[config.mk]
export PLATFORM = ihp-sg13g2
export DESIGN_NAME = svi_fanout_iso_flat
export DESIGN_NICKNAME = d
export VERILOG_FILES = /design/src/rtl/svi_fanout_iso_if.sv /design/src/rtl/svi_fanout_iso.sv /design/src/flat_wrapper.sv
export SDC_FILE = /design/constraint.sdc
export NUM_CORES = 1
export LEC_CHECK = 0
export BUFFER_PORTS_ARGS = -buffer_cell sg13g2_buf_2
export CAP_MARGIN = 30
export CORE_AREA = 22 22 85 88
export DETAILED_ROUTE_END_ITERATION = 6
export DIE_AREA = 0 0 107 110
export GPL_TIMING_DRIVEN = 0
export HOLD_SLACK_MARGIN = 0.03
export SYNTH_ARGS = -nofsm -noshare
export SYNTH_HDL_FRONTEND = slang
export SYNTH_SLANG_ARGS = --single-unit
export TNS_END_PERCENT = 50
[constraint.sdc]
create_clock -name ck -period 0.8 [get_ports ck]
set_input_delay 0.2 -clock ck [delete_from_list [all_inputs] [get_ports ck]]
set_output_delay 0.2 -clock ck [all_outputs]
set_load 0.01 [all_outputs]
[src/rtl/svi_fanout_iso_if.sv]
// SVI fanout bundle: source side, per-channel isolation requests and channel outputs.
// Drop-detect signals exist only when SVI_FANOUT_DROP_DETECT_EN is defined.
interface svi_fanout_iso_if #(
    parameter int unsigned W      = 2,
    parameter int unsigned NUM_CH = 2
);
    logic [W-1:0]          src_data;
    logic                  src_valid;
    logic [NUM_CH-1:0]     iso_req;
    logic [NUM_CH*W-1:0]   ch_data;
    logic [NUM_CH-1:0]     ch_valid;
    logic [NUM_CH-1:0]     iso_ack;
`ifdef SVI_FANOUT_DROP_DETECT_EN
    logic [NUM_CH-1:0]     dropped;
    logic [NUM_CH-1:0]     dropped_clr;
`endif

    modport master (
        output src_data,
        output src_valid,
        output iso_req,
`ifdef SVI_FANOUT_DROP_DETECT_EN
        output dropped_clr,
        input  dropped,
`endif
        input  ch_data,
        input  ch_valid,
        input  iso_ack
    );

    modport slave (
        input  src_data,
        input  src_valid,
        input  iso_req,
`ifdef SVI_FANOUT_DROP_DETECT_EN
        input  dropped_clr,
        output dropped,
`endif
        output ch_data,
        output ch_valid,
        output iso_ack
    );
endinterface

[src/rtl/svi_fanout_iso.sv]
// Fans a registered SVI bundle out to NUM_CH switchable domains, each with its own isolation FSM.
// Optional sticky drop flags are built when SVI_FANOUT_DROP_DETECT_EN is defined.
module svi_fanout_iso #(
    parameter int unsigned W          = 2,
    parameter int unsigned NUM_CH     = 2,
    parameter int unsigned SETTLE_CYC = 4,
    parameter logic [W-1:0] CLAMP_VAL = '0
) (
    input logic             ck,
    input logic             arst,
    svi_fanout_iso_if.slave bus
);

    localparam int unsigned CntW = (SETTLE_CYC <= 1) ? 1 : $clog2(SETTLE_CYC + 1);
    localparam logic [CntW-1:0] CntLast = (SETTLE_CYC == 0) ? '0 : CntW'(SETTLE_CYC - 1);

    typedef enum logic [1:0] {
        StActive   = 2'd0,
        StIsolated = 2'd1,
        StSettle   = 2'd2
    } state_e;

    logic [W-1:0] src_q;
    logic         src_vq;

    always_ff @(posedge ck) begin
        if (arst) begin
            src_q  <= '0;
            src_vq <= 1'b0;
        end else begin
            src_q  <= bus.src_data;
            src_vq <= bus.src_valid;
        end
    end

    for (genvar i = 0; i < NUM_CH; i++) begin : g_ch
        state_e          state_q, state_d;
        logic [CntW-1:0] cnt_q, cnt_d;
        logic [W-1:0]    data_c;
        logic            valid_c;
        logic            ack_c;

        always_ff @(posedge ck) begin
            if (arst) begin
                state_q <= StIsolated;
                cnt_q   <= '0;
            end else begin
                state_q <= state_d;
                cnt_q   <= cnt_d;
            end
        end

        always_comb begin
            state_d = state_q;
            cnt_d   = cnt_q;
            unique case (state_q)
                StActive: begin
                    if (bus.iso_req[i]) begin
                        state_d = StIsolated;
                    end
                end
                StIsolated: begin
                    if (!bus.iso_req[i]) begin
                        if (SETTLE_CYC == 0) begin
                            state_d = StActive;
                        end else begin
                            state_d = StSettle;
                            cnt_d   = '0;
                        end
                    end
                end
                StSettle: begin
                    if (bus.iso_req[i]) begin
                        state_d = StIsolated;
                        cnt_d   = '0;
                    end else if (cnt_q == CntLast) begin
                        state_d = StActive;
                    end else begin
                        cnt_d = cnt_q + 1'b1;
                    end
                end
                default: begin
                    state_d = StIsolated;
                    cnt_d   = '0;
                end
            endcase
        end

        // Outputs depend only on registered state and registered source data.
        always_comb begin
            data_c  = CLAMP_VAL;
            valid_c = 1'b0;
            ack_c   = 1'b0;
            unique case (state_q)
                StActive: begin
                    data_c  = src_q;
                    valid_c = src_vq;
                end
                StIsolated: ack_c = 1'b1;
                default: ;
            endcase
        end

        assign bus.ch_data[i*W +: W] = data_c;
        assign bus.ch_valid[i]       = valid_c;
        assign bus.iso_ack[i]        = ack_c;

`ifdef SVI_FANOUT_DROP_DETECT_EN
        logic dropped_q;

        // Set wins over a simultaneous clear.
        always_ff @(posedge ck) begin
            if (arst) begin
                dropped_q <= 1'b0;
            end else if (src_vq && (state_q != StActive)) begin
                dropped_q <= 1'b1;
            end else if (bus.dropped_clr[i]) begin
                dropped_q <= 1'b0;
            end
        end

        assign bus.dropped[i] = dropped_q;
`endif
    end

endmodule
[src/flat_wrapper.sv]
// flat-port wrapper written by rule: the top's interface ports become plain ports
module svi_fanout_iso_flat 
#(
    parameter int unsigned W          = 2,
    parameter int unsigned NUM_CH     = 2,
    parameter int unsigned SETTLE_CYC = 4,
    parameter logic [W-1:0] CLAMP_VAL = '0
)
  (ck, arst, bus_src_data, bus_src_valid, bus_iso_req, bus_ch_data, bus_ch_valid, bus_iso_ack);
  svi_fanout_iso_if #(.W(W), .NUM_CH(NUM_CH)) bus_i ();
  input logic ck;
  input logic arst;
  input wire logic [$bits(bus_i.src_data)-1:0] bus_src_data;
  input wire logic [$bits(bus_i.src_valid)-1:0] bus_src_valid;
  input wire logic [$bits(bus_i.iso_req)-1:0] bus_iso_req;
  output wire logic [$bits(bus_i.ch_data)-1:0] bus_ch_data;
  output wire logic [$bits(bus_i.ch_valid)-1:0] bus_ch_valid;
  output wire logic [$bits(bus_i.iso_ack)-1:0] bus_iso_ack;
  assign bus_i.src_data = bus_src_data;
  assign bus_i.src_valid = bus_src_valid;
  assign bus_i.iso_req = bus_iso_req;
  assign bus_ch_data = bus_i.ch_data;
  assign bus_ch_valid = bus_i.ch_valid;
  assign bus_iso_ack = bus_i.iso_ack;
  svi_fanout_iso #(.W(W), .NUM_CH(NUM_CH), .SETTLE_CYC(SETTLE_CYC), .CLAMP_VAL(CLAMP_VAL)) u_core (.ck(ck), .arst(arst), .bus(bus_i));
endmodule
Word-level counts from Yosys, hierarchy flattened
Index checks and enable logic that the tools add are counted.
- flip-flop bits (word level): 13
- latch bits: 0
- RAM bits: 0
- bits in read-only memories: 0
- input port bits: 7
- output and inout port bits: 8
- memories: 0
- $add $sub $neg: 2
- $mul: 0
- divide/modulo/power cells: 0
- order comparisons: 0
- eq/ne operators: 14
- shift operators: 0
- multiplexer cells: 24
- bitwise gates (word level): 2
- reductions and logical operators: 6
- operators with widths (cell ; number):
    2-bit two-way mux ; 10
    3-bit two-way mux ; 6
    3-bit case mux with 3 select lines ; 2
    2-bit case mux with 3 select lines ; 2
    3-bit AND reduction ; 4
    2-bit inequality test (second input constant) ; 4
    3-bit by 1-bit adder with 3-bit output (second input constant) ; 2
    3-bit by 2-bit equality test with 1-bit output (second input constant) ; 2
    3-bit by 2-bit inequality test with 1-bit output (second input constant) ; 2
    3-bit inequality test (second input constant) ; 2
    2-bit by 1-bit equality test with 1-bit output (second input constant) ; 2
    2-bit equality test (second input constant) ; 2
    2-bit zero test ; 2
    1-bit two-way mux ; 4
    1-bit NOT ; 2

Depth between registers and ports, before layout
Gate-level depths: netlist of the first run.
- depth in word-level cells: 4
- mapped depth: 4

Least setup slack after synthesis of the first run
No wires, ideal clock.
- path kind: register to output
- from: register u_core.g_ch[1].state_q[1]
- to: output bus_ch_valid[1]
- arrival time: 0.476 ns
- data required time: 0.600 ns
- setup slack: 0.124 ns
- stages on the path, launching flop included: 4
- cells stage by stage: dfrbpq_1 -> nor2_1 -> and2_1 -> buf_1
- word-level cells in the longest chain between the ends: 2
- RTL lines (element ; RTL line ; RTL):
    start: declaration ; svi_fanout_iso.sv:37 ; state_e state_q, state_d;
    start signal: assignment ; svi_fanout_iso.sv:45 ; state_q <= StIsolated;
    start signal: assignment ; svi_fanout_iso.sv:48 ; state_q <= state_d;
    2-bit zero test ; svi_fanout_iso.sv:94 ; unique case (state_q)
    1-bit two-way mux ; svi_fanout_iso.sv:94 ;
    end: declaration ; flat_wrapper.sv:17 ; output wire logic [$bits(bus_i.ch_valid)-1:0] bus_ch_valid;
Every way passes these cells.

Worst setup path in the final report of the first run
- from: register u_core.g_ch[0].state_q[1]
- to: output bus_iso_ack[0]
- word-level cells in the longest chain between the ends: 2
- RTL lines (element ; RTL line ; RTL):
    start: declaration ; svi_fanout_iso.sv:37 ;
    start signal: assignment ; svi_fanout_iso.sv:45 ;
    start signal: assignment ; svi_fanout_iso.sv:48 ;
    2-bit by 1-bit equality test with 1-bit output ; svi_fanout_iso.sv:94 ;
    1-bit two-way mux ; svi_fanout_iso.sv:94 ;
    end: declaration ; flat_wrapper.sv:18 ; output wire logic [$bits(bus_i.iso_ack)-1:0] bus_iso_ack;
Every way passes these cells.

==> flow_metrics.py, run 1 <==
metrics = {
    "timing": {
        "relSlewSlack_pct": 94.3,
        "setup_viol": 8,
        "drv_slew": 0,
        "fmax_mhz": 1140,
        "fin_crit_ns": 0.877,
        "fin_setup_tns_ns": -0.416,
        "skew_ns": 0.00796,
        "fin_ws_ns": -0.0766,
        "hold_violations": 0,
        "fin_crit_sh_pct": 110,
        "worst_slew_pin_slew_ns": 0.142,
        "hold_slack_ns": 0.168,
        "drv_fanout": 0,
        "rsz0062_at_grt": "yes",
    },
    "drt": {
        "drt_pass1_iterations": 4,
        "drt-total-wl_um": 2120,
        "wl_per_cell_um": 18.2,
        "avgViaCountPerCell": 4.94,
        "vias": 573,
        "drt_iter0_drc": 18,
        "drc_errors": 0,
        "final_antenna_net_count": 0,
    },
    "clock_network": {
        "clk_latency_ns": 0.18,
        "htree_levels": 1,
        "clk_path_buf_depth": 2,
        "root_buffer": "buf_2",
        "cts_tree": "done",
        "cts_buffers": 3,
        "cts.clk_slew.worst_paths_ns": 0.08,
        "cts_sinks": 13,
    },
    "yosys": {
        "synthFlopType": "dfrbpq_1",
        "ys_seq_elements": 13,
        "yosys.area_share.xor_xnor_pct": 0,
        "synth_area_leader_cell": "dfrbpq_1",
        "avgSynthCellArea_sq_um": 15.5,
        "synth_area_sq_um": 1260,
        "seq_area_frac_synth_pct": 50.7,
        "yosysMostFrequentCell": "dfrbpq_1",
        "yosysWarnings": 1,
        "synth_comb_area_leader": "simple AND/OR/NAND/NOR gates",
        "synth-simple-area-share_pct": 30.2,
        "ys_types": 21,
        "synth_common_cells": "dfrbpq_1, inv_1, nor2b_1",
        "synth_top_area_share_pct": 50.7,
        "synth_mux_area_share_pct": 0,
        "synth_cells": 81,
        "synth_compound_area_share_pct": 11.7,
        "yosys-top-cells-area": "dfrbpq_1, nor2b_1, and2_1, nand3_1, a21o_1",
    },
    "grt": {
        "busiest_layer": "Metal2",
        "grt_pass1_vias": 587,
        "overflow": 0,
        "grt_use_metal4_pct": 0,
        "grt_pass1_wl_um": 3500,
        "use_metal2_pct": 8.29,
        "grt_max_degree": 9,
        "antenna_found_initial": 0,
        "use_metal3_pct": 3.50,
        "grt_use_total_pct": 2.81,
    },
    "layout": {
        "antenna_cells": 0,
        "nets": 124,
        "layoutNonFillerInstCount": 116,
        "syn_to_final_growth_pct": 25.4,
        "nFillCells": 275,
        "drive_above_1_share_pct": 26.7,
        "finish.utilization_pct": 39.0,
    },
    "power_and_ir_drop": {
        "powerDensity_nw_per_um2": 782,
        "p_leak_nw": 156,
        "finalPower_w": 0.00123,
        "peakVddDrop_mv": 3.25,
    },
    "placed_design": {
        "placed_cells": 108,
        "numPortBuffers": 14,
        "globalplace.congestion": 0.483,
        "hpwl_um": 1640,
    },
    "die": {
        "die_width_um": 107,
        "die_h_um": 110,
        "coreArea_sq_um": 4040,
        "dieArea_sq_um": 11800,
        "ios": 15,
        "num_rows": 17,
        "initial_core_util_pct": 31.1,
        "tap_cells": 0,
    },
    "setup_path": {
        "worstSetupStartpointType": "flop",
        "worstPathArrival_ns": 0.68,
        "cp-end-kind": "output pin",
        "slowest_stage": "dfrbpq_2",
        "critPathKind": "reg2out",
        "path_cells": "buf_4, inv_4, nand2_2, inv_1, buf_2",
        "crit_fanout": 4,
        "cp_data_required_time_ns": 0.60,
        "max_stage_delay_ns": 0.23,
    },
    "job": {
        "drv_cap": 0,
    },
    "run_status": {
        "violations": "setup timing",
        "status": "finished, violations left",
    },
    "worst_hold_path": {
        "hp-class": "in2reg",
    },
}
[layout by cell type, fill, tap and decap left out, types with 3 or more instances in the layout]
cell type / count
buf_2: 18
tiehi: 13
dfrbpq_1: 9
inv_1: 8
buf_1: 7
and2_1: 6
nor2b_1: 6
nand3_1: 6
nand2b_1: 5
a21oi_1: 4
a21o_1: 4
dfrbpq_2: 4
nor2b_2: 3
nor2_1: 3
[power by group]
part | internal [W] | switching, W
sequential | 0.000888 | 0.0000122
combinational | 0.0000612 | 0.0000552
clock | 0.0000793 | 0.000136
total | 0.00103 | 0.000203
[metal layers]
metal	wire length [um]	vias to the layer above
Metal1	-	331
Metal2	1350	236
Metal3	758	6
Metal4	11	0
Metal5	0	-
[cell families after synthesis]
kind of cell | Yosys count
AOI/OAI and AO/OA | 13
buffers and inverters | 13
DFF | 13
other | 1
and+or+nand+nor | 41
[through the flow]
stage	cell area [sq um]	worst slack, ns
final	1580	-0.0766
after global routing	1580	-0.146
after CTS	1570	-0.0795
after detailed placement	1480	-0.0742
after global placement	1470	0.0166
after floorplan	1340	0.124
[final timing paths]
kind                             start                       to  slack (ns)  depth (start not counted)
min reg2reg    u_core.g_ch[1].cnt_q[2]  u_core.g_ch[1].cnt_q[2]        0.32                          2
max reg2reg  u_core.g_ch[1].state_q[1]  u_core.g_ch[1].cnt_q[1]        0.02                          4
max          u_core.g_ch[0].state_q[1]           bus_iso_ack[0]       -0.08                          5
min                      bus_src_valid            u_core.src_vq        0.17                          2
[registers in the layout (all words and copies together) (netlist names)]
register,count
u_core.src_q,2
u_core.g_ch.state_q,4
u_core.g_ch.cnt_q,6
u_core.src_vq,1
[worst max-delay path: cells and delay by family (launching register included)]
family / cells / cell delay (ns)
and+or+nand+nor: 1 / 0.03
buffers and inverters: 4 / 0.24
DFF: 1 / 0.23
[repair_timing]
| item | 4_1_cts | 5_1_grt |
|---|---|---|
| hold buffers | 0 | 0 |
| setup buffers | 6 | 1 |
| setup endpoints to repair | 8 | 10 |
| pin swaps | 6 | 2 |
| gates resized for setup | 10 | 1 |
[final cells by class]
class / instances / area, sq um / area share (%)
flip-flops and latches: 13 / 644 / 40.9
multi-input cells: 54 / 541 / 34.3
repair buffers: 22 / 194 / 12.3
tie cells: 13 / 94.3 / 5.98
inverters: 8 / 49.0 / 3.11
clock buffers: 3 / 27.2 / 1.73
plain buffers: 2 / 21.8 / 1.38
clock inverters: 1 / 5.44 / 0.345
Power figures use the tool's default switching activity.
==> inputs of run 2 (changes only) <==
--- a/config.mk
+++ b/config.mk
@@ -12,6 +12,7 @@
 export DIE_AREA = 0 0 107 110
 export GPL_TIMING_DRIVEN = 0
 export HOLD_SLACK_MARGIN = 0.03
+export RECOVER_POWER = 25
 export SYNTH_ARGS = -nofsm -noshare
 export SYNTH_HDL_FRONTEND = slang
 export SYNTH_SLANG_ARGS = --single-unit
==> flow_metrics.py, run 2 (same netlist as run 1, synthesis figures left out) <==
metrics = {
    "timing": {
        "worst_slew_pin_slew_ns": 0.142,
        "fin_setup_tns_ns": -0.415,
        "rsz0062_at_grt": "yes",
        "drv_slew": 0,
        "drv_fanout": 0,
        "fin_ws_ns": -0.0763,
        "setup_viol": 8,
        "hold_violations": 0,
        "skew_ns": 0.00777,
        "fin_crit_sh_pct": 110,
        "fin_crit_ns": 0.876,
        "relSlewSlack_pct": 94.3,
        "fmax_mhz": 1140,
    },
    "clock_network": {
        "cts_sinks": 13,
        "cts_buffers": 3,
        "root_buffer": "buf_2",
        "cts.clk_slew.worst_paths_ns": 0.08,
        "htree_levels": 1,
        "clk_path_buf_depth": 2,
        "clk_latency_ns": 0.18,
        "cts_tree": "done",
    },
    "layout": {
        "antenna_cells": 0,
        "fin_area_sq_um": 1570,
        "reg_top3": "u_core.g_ch.cnt_q x6, u_core.g_ch.state_q x4, u_core.src_q x2",
        "nets": 124,
        "syn_to_final_growth_pct": 24.7,
        "finish.utilization_pct": 38.8,
        "drive_above_1_share_pct": 25.0,
        "regMostFlops": "u_core.g_ch.cnt_q",
        "mostFrequentLayoutCells": "buf_2, tiehi, buf_1, dfrbpq_1, inv_1",
        "layout_commonest_cell": "buf_2",
        "largest_register_ffs": 6,
    },
    "grt": {
        "overflow": 0,
        "grt_pass1_vias": 587,
        "grt_pass1_wl_um": 3500,
        "grt_max_degree": 9,
        "antenna_found_initial": 0,
        "grt_use_total_pct": 2.81,
    },
    "die": {
        "die_h_um": 110,
        "die_width_um": 107,
        "initial_core_util_pct": 31.1,
        "coreArea_sq_um": 4040,
        "tap_cells": 0,
        "num_rows": 17,
        "ios": 15,
        "dieArea_sq_um": 11800,
    },
    "drt": {
        "wl_metal3_um": 762,
        "final_antenna_net_count": 0,
        "drc_errors": 0,
        "wl_per_cell_um": 18.3,
        "metal2_length_um": 1350,
        "drt_iter0_drc": 20,
        "vias": 575,
        "drt_pass1_iterations": 4,
        "wl_metal4_um": 11,
        "drt-total-wl_um": 2130,
        "avgViaCountPerCell": 4.96,
    },
    "setup_path": {
        "worstSetupStartpointType": "flop",
        "crit_fanout": 4,
        "max_stage_delay_ns": 0.23,
        "ff2ff_path_depth": 4,
        "slowest_stage": "dfrbpq_2",
        "cp-end-kind": "output pin",
        "worstPathArrival_ns": 0.68,
        "cp_num_buf_inv": 4,
        "critPathKind": "reg2out",
        "cp_data_required_time_ns": 0.60,
        "path_cells": "buf_4, inv_4, nand2_2, inv_1, buf_2",
        "cp_num_cells": 5,
        "crit_family": "buffers and inverters",
    },
    "placed_design": {
        "place_area_sq_um": 1480,
        "globalplace.congestion": 0.483,
        "hpwl_um": 1640,
        "numPortBuffers": 14,
    },
    "power_and_ir_drop": {
        "peakVddDrop_mv": 3.25,
        "powerDensity_nw_per_um2": 785,
        "p_leak_nw": 157,
    },
    "worst_hold_path": {
        "hold_depth": 2,
        "hp-class": "in2reg",
    },
    "run_status": {
        "status": "finished, violations left",
        "violations": "setup timing",
    },
    "job": {
        "drv_cap": 0,
    },
}
run 2: cell types whose count changed in the layout (fill, tap and decap cells not counted):
cell | before | now
buf_1 | 7 | 9
buf_2 | 18 | 17
buf_4 | 2 | 1
run 2: worst paths after layout:
| path | endpoint | slack, ns | startpoint |
|---|---|---|---|
| max | bus_iso_ack[0] | -0.08 | u_core.g_ch[0].state_q[1] |
| min reg2reg | u_core.g_ch[0].cnt_q[2] | 0.32 | u_core.g_ch[0].cnt_q[2] |
| min | u_core.src_vq | 0.17 | bus_src_valid |
| max reg2reg | u_core.g_ch[1].cnt_q[1] | 0.02 | u_core.g_ch[1].state_q[1] |
run 2: worst reg2reg max path: cells and delay by family (launching register included):
family	cells	stage delay, ns
AO/OA/AOI/OAI	1	0.09
flip-flops	1	0.22
AND/OR/NAND/NOR	2	0.25
buffers and inverters	1	0.10
run 2: layout make-up:
class / instances / area, sq um
buffer: 2 / 14.5
inverter: 8 / 49.0
sequential: 13 / 644
multi-input combinational: 54 / 541
timing repair buffer: 22 / 192
fill: 275 / 2470
tie: 13 / 94.3
clock inverter: 1 / 5.44
clock buffer: 3 / 27.2
run 2: what timing repair did:
action	CTS	global route
setup endpoints to repair	8	10
hold buffers	0	0
setup buffers	6	1
gates cloned	0	0
pin swaps	6	2
resized for setup	10	1
run 2: report_power, final:
group	internal, W	switching [W]
Combinational	0.0000592	0.0000551
Clock	0.0000793	0.000136
Sequential	0.000888	0.0000122
Total	0.00103	0.000203
run 2: stage by stage:
stage,hold WS (ns),instances,setup WS (ns),power (W)
floorplan,0.273,93,0.124,0.000978
global placement,0.297,107,0.0166,0.00101
detailed placement,0.296,108,-0.0742,0.00102
CTS,0.157,116,-0.0795,0.00124
global route,0.143,116,-0.146,0.00128
finish,0.168,116,-0.0763,0.00123
run 2: per-layer routing:
layer | vias up | part of all wire (%) | track usage [%]
Metal1 | 331 | - | -
Metal2 | 238 | 64 | 8.29
Metal3 | 6 | 36 | 3.50
Metal4 | 0 | 0.52 | 0
Metal5 | - | 0 | 0
==> inputs of run 3 (changes only) <==
--- a/config.mk
+++ b/config.mk
@@ -12,6 +12,7 @@
 export DIE_AREA = 0 0 107 110
 export GPL_TIMING_DRIVEN = 0
 export HOLD_SLACK_MARGIN = 0.03
+export PLACE_DENSITY = 0.62
 export RECOVER_POWER = 25
 export SYNTH_ARGS = -nofsm -noshare
 export SYNTH_HDL_FRONTEND = slang
==> flow_metrics.py, run 3 (same netlist as run 1, synthesis figures left out) <==
metrics = {
    "timing": {
        "fin_crit_sh_pct": 108,
        "skew_ns": 0.00524,
        "setup_viol": 12,
        "fin_ws_ns": -0.0647,
        "drv_slew": 0,
        "hold_slack_ns": 0.170,
        "fin_crit_ns": 0.865,
        "fmax_mhz": 1160,
        "relSlewSlack_pct": 93.8,
        "hold_violations": 0,
        "rsz0062_at_grt": "yes",
        "worst_slew_pin_slew_ns": 0.156,
        "drv_fanout": 0,
    },
    "drt": {
        "vias": 584,
        "final_antenna_net_count": 0,
        "avgViaCountPerCell": 4.91,
        "drt-total-wl_um": 2300,
        "drt_pass1_iterations": 4,
        "drc_errors": 0,
        "topRoutingLayerUsed": "Metal4",
        "wl_per_cell_um": 19.4,
        "drt_iter0_drc": 31,
        "wl_metal3_um": 779,
        "metal2_length_um": 1520,
        "wl_metal4_um": 6,
    },
    "layout": {
        "drive_above_1_share_pct": 24.4,
        "largest_register_ffs": 6,
        "regMostFlops": "u_core.g_ch.cnt_q",
        "syn_to_final_growth_pct": 26.6,
        "layout_commonest_cell": "buf_2",
        "mostFrequentLayoutCells": "buf_2, tiehi, buf_1",
        "fin_area_sq_um": 1590,
        "nets": 127,
        "antenna_cells": 0,
        "nFillCells": 266,
        "reg_top3": "u_core.g_ch.cnt_q x6, u_core.g_ch.state_q x4, u_core.src_q x2",
    },
    "clock_network": {
        "root_buffer": "buf_2",
        "clk_path_buf_depth": 2,
        "htree_levels": 1,
        "holdBufCountCts": 0,
        "cts_tree": "done",
        "cts_sinks": 13,
        "clk_latency_ns": 0.17,
        "cts_buffers": 3,
        "cts.clk_slew.worst_paths_ns": 0.08,
    },
    "grt": {
        "grt_pass1_wl_um": 3430,
        "overflow": 0,
        "antenna_found_initial": 0,
        "grt_pass1_vias": 568,
        "grt_use_total_pct": 2.70,
        "grt_max_degree": 9,
    },
    "placed_design": {
        "hpwl_um": 1680,
        "place_area_sq_um": 1480,
        "numPortBuffers": 14,
        "globalplace.congestion": 0.482,
    },
    "setup_path": {
        "r2r_setup_slack_ns": -0.01,
        "cp_data_required_time_ns": 0.60,
        "crit_fanout": 3,
        "worstSetupStartpointType": "flop",
        "crit_family": "flip-flops",
        "cp-end-kind": "output pin",
        "worstPathArrival_ns": 0.66,
        "slowest_stage": "dfrbpq_2",
        "path_cells": "nor2_2, and2_1, buf_2",
        "max_stage_delay_ns": 0.23,
        "critPathKind": "reg2out",
        "cp_num_buf_inv": 1,
    },
    "die": {
        "tap_cells": 0,
        "die_width_um": 107,
        "dieArea_sq_um": 11800,
        "num_rows": 17,
        "initial_core_util_pct": 31.1,
        "ios": 15,
        "die_h_um": 110,
        "coreArea_sq_um": 4040,
    },
    "power_and_ir_drop": {
        "peakVddDrop_mv": 3.74,
        "powerDensity_nw_per_um2": 778,
        "p_leak_nw": 157,
        "finalPower_w": 0.00124,
    },
    "run_status": {
        "violations": "setup timing",
        "status": "finished, violations left",
    },
    "worst_hold_path": {
        "hp-class": "in2reg",
    },
    "job": {
        "drv_cap": 0,
    },
}
run 3: changes by cell type in the layout (fill, tap and decap cells not counted):
cell           delta
buf_4             -1
buf_1             +3
dlygate4sd2_1     +1
inv_2             +1
inv_1             -1
run 3: what timing repair did:
item                       4_1_cts  5_1_grt
setup buffers                    6        4
pin swaps                        6        3
gates resized for setup         10        2
setup endpoints to repair        8       12
run 3: worst register-to-register path, stage by stage (launching register included):
cell	delay, ns
dfrbpq_2	0.21
buf_1	0.07
buf_1	0.10
nor2b_1	0.10
or3_1	0.13
a22oi_1	0.08
run 3: stage by stage:
| step | TNS (ns) | util [%] | setup slack, ns | instances |
|---|---|---|---|---|
| 5_1_grt | -1.15 | 39.4 | -0.108 | 119 |
| 3_5_place_dp | -0.247 | 36.6 | -0.0792 | 108 |
| 3_3_place_gp | 0 | 36.4 | 0.00722 | 107 |
| 6_report | -0.449 | 39.4 | -0.0647 | 119 |
| 4_1_cts | -0.544 | 38.8 | -0.0801 | 116 |
| 2_1_floorplan | 0 | - | 0.124 | 93 |
run 3: area by class of cell:
cell class | instances | area (sq um) | area share (%)
plain buffers | 2 | 21.8 | 1.37
multi-input cells | 54 | 541 | 34.0
flip-flops and latches | 13 | 644 | 40.5
tie cells | 13 | 94.3 | 5.93
inverters | 8 | 50.8 | 3.19
clock buffers | 3 | 27.2 | 1.71
repair buffers | 25 | 207 | 13.0
clock inverters | 1 | 5.44 | 0.342
run 3: path summary, 6_finish.rpt:
check	from	end	cells after the start
max	u_core.g_ch[0].state_q[1]	bus_ch_valid[0]	3
max reg2reg	u_core.g_ch[1].state_q[0]	u_core.g_ch[1].cnt_q[1]	5
min	bus_src_data[0]	u_core.src_q[0]	2
min reg2reg	u_core.g_ch[1].cnt_q[2]	u_core.g_ch[1].cnt_q[2]	2
run 3: metal layers:
metal,GRT usage [%],vias up
Metal5,0,-
Metal4,0,0
Metal3,3.28,2
Metal2,8.09,245
Metal1,-,337
run 3: report_power, final:
group | switching [W] | internal [W] | total [W]
clock network | 0.000138 | 0.0000795 | 0.000217
registers | 0.0000116 | 0.000888 | 0.000899
logic | 0.0000595 | 0.0000620 | 0.000121
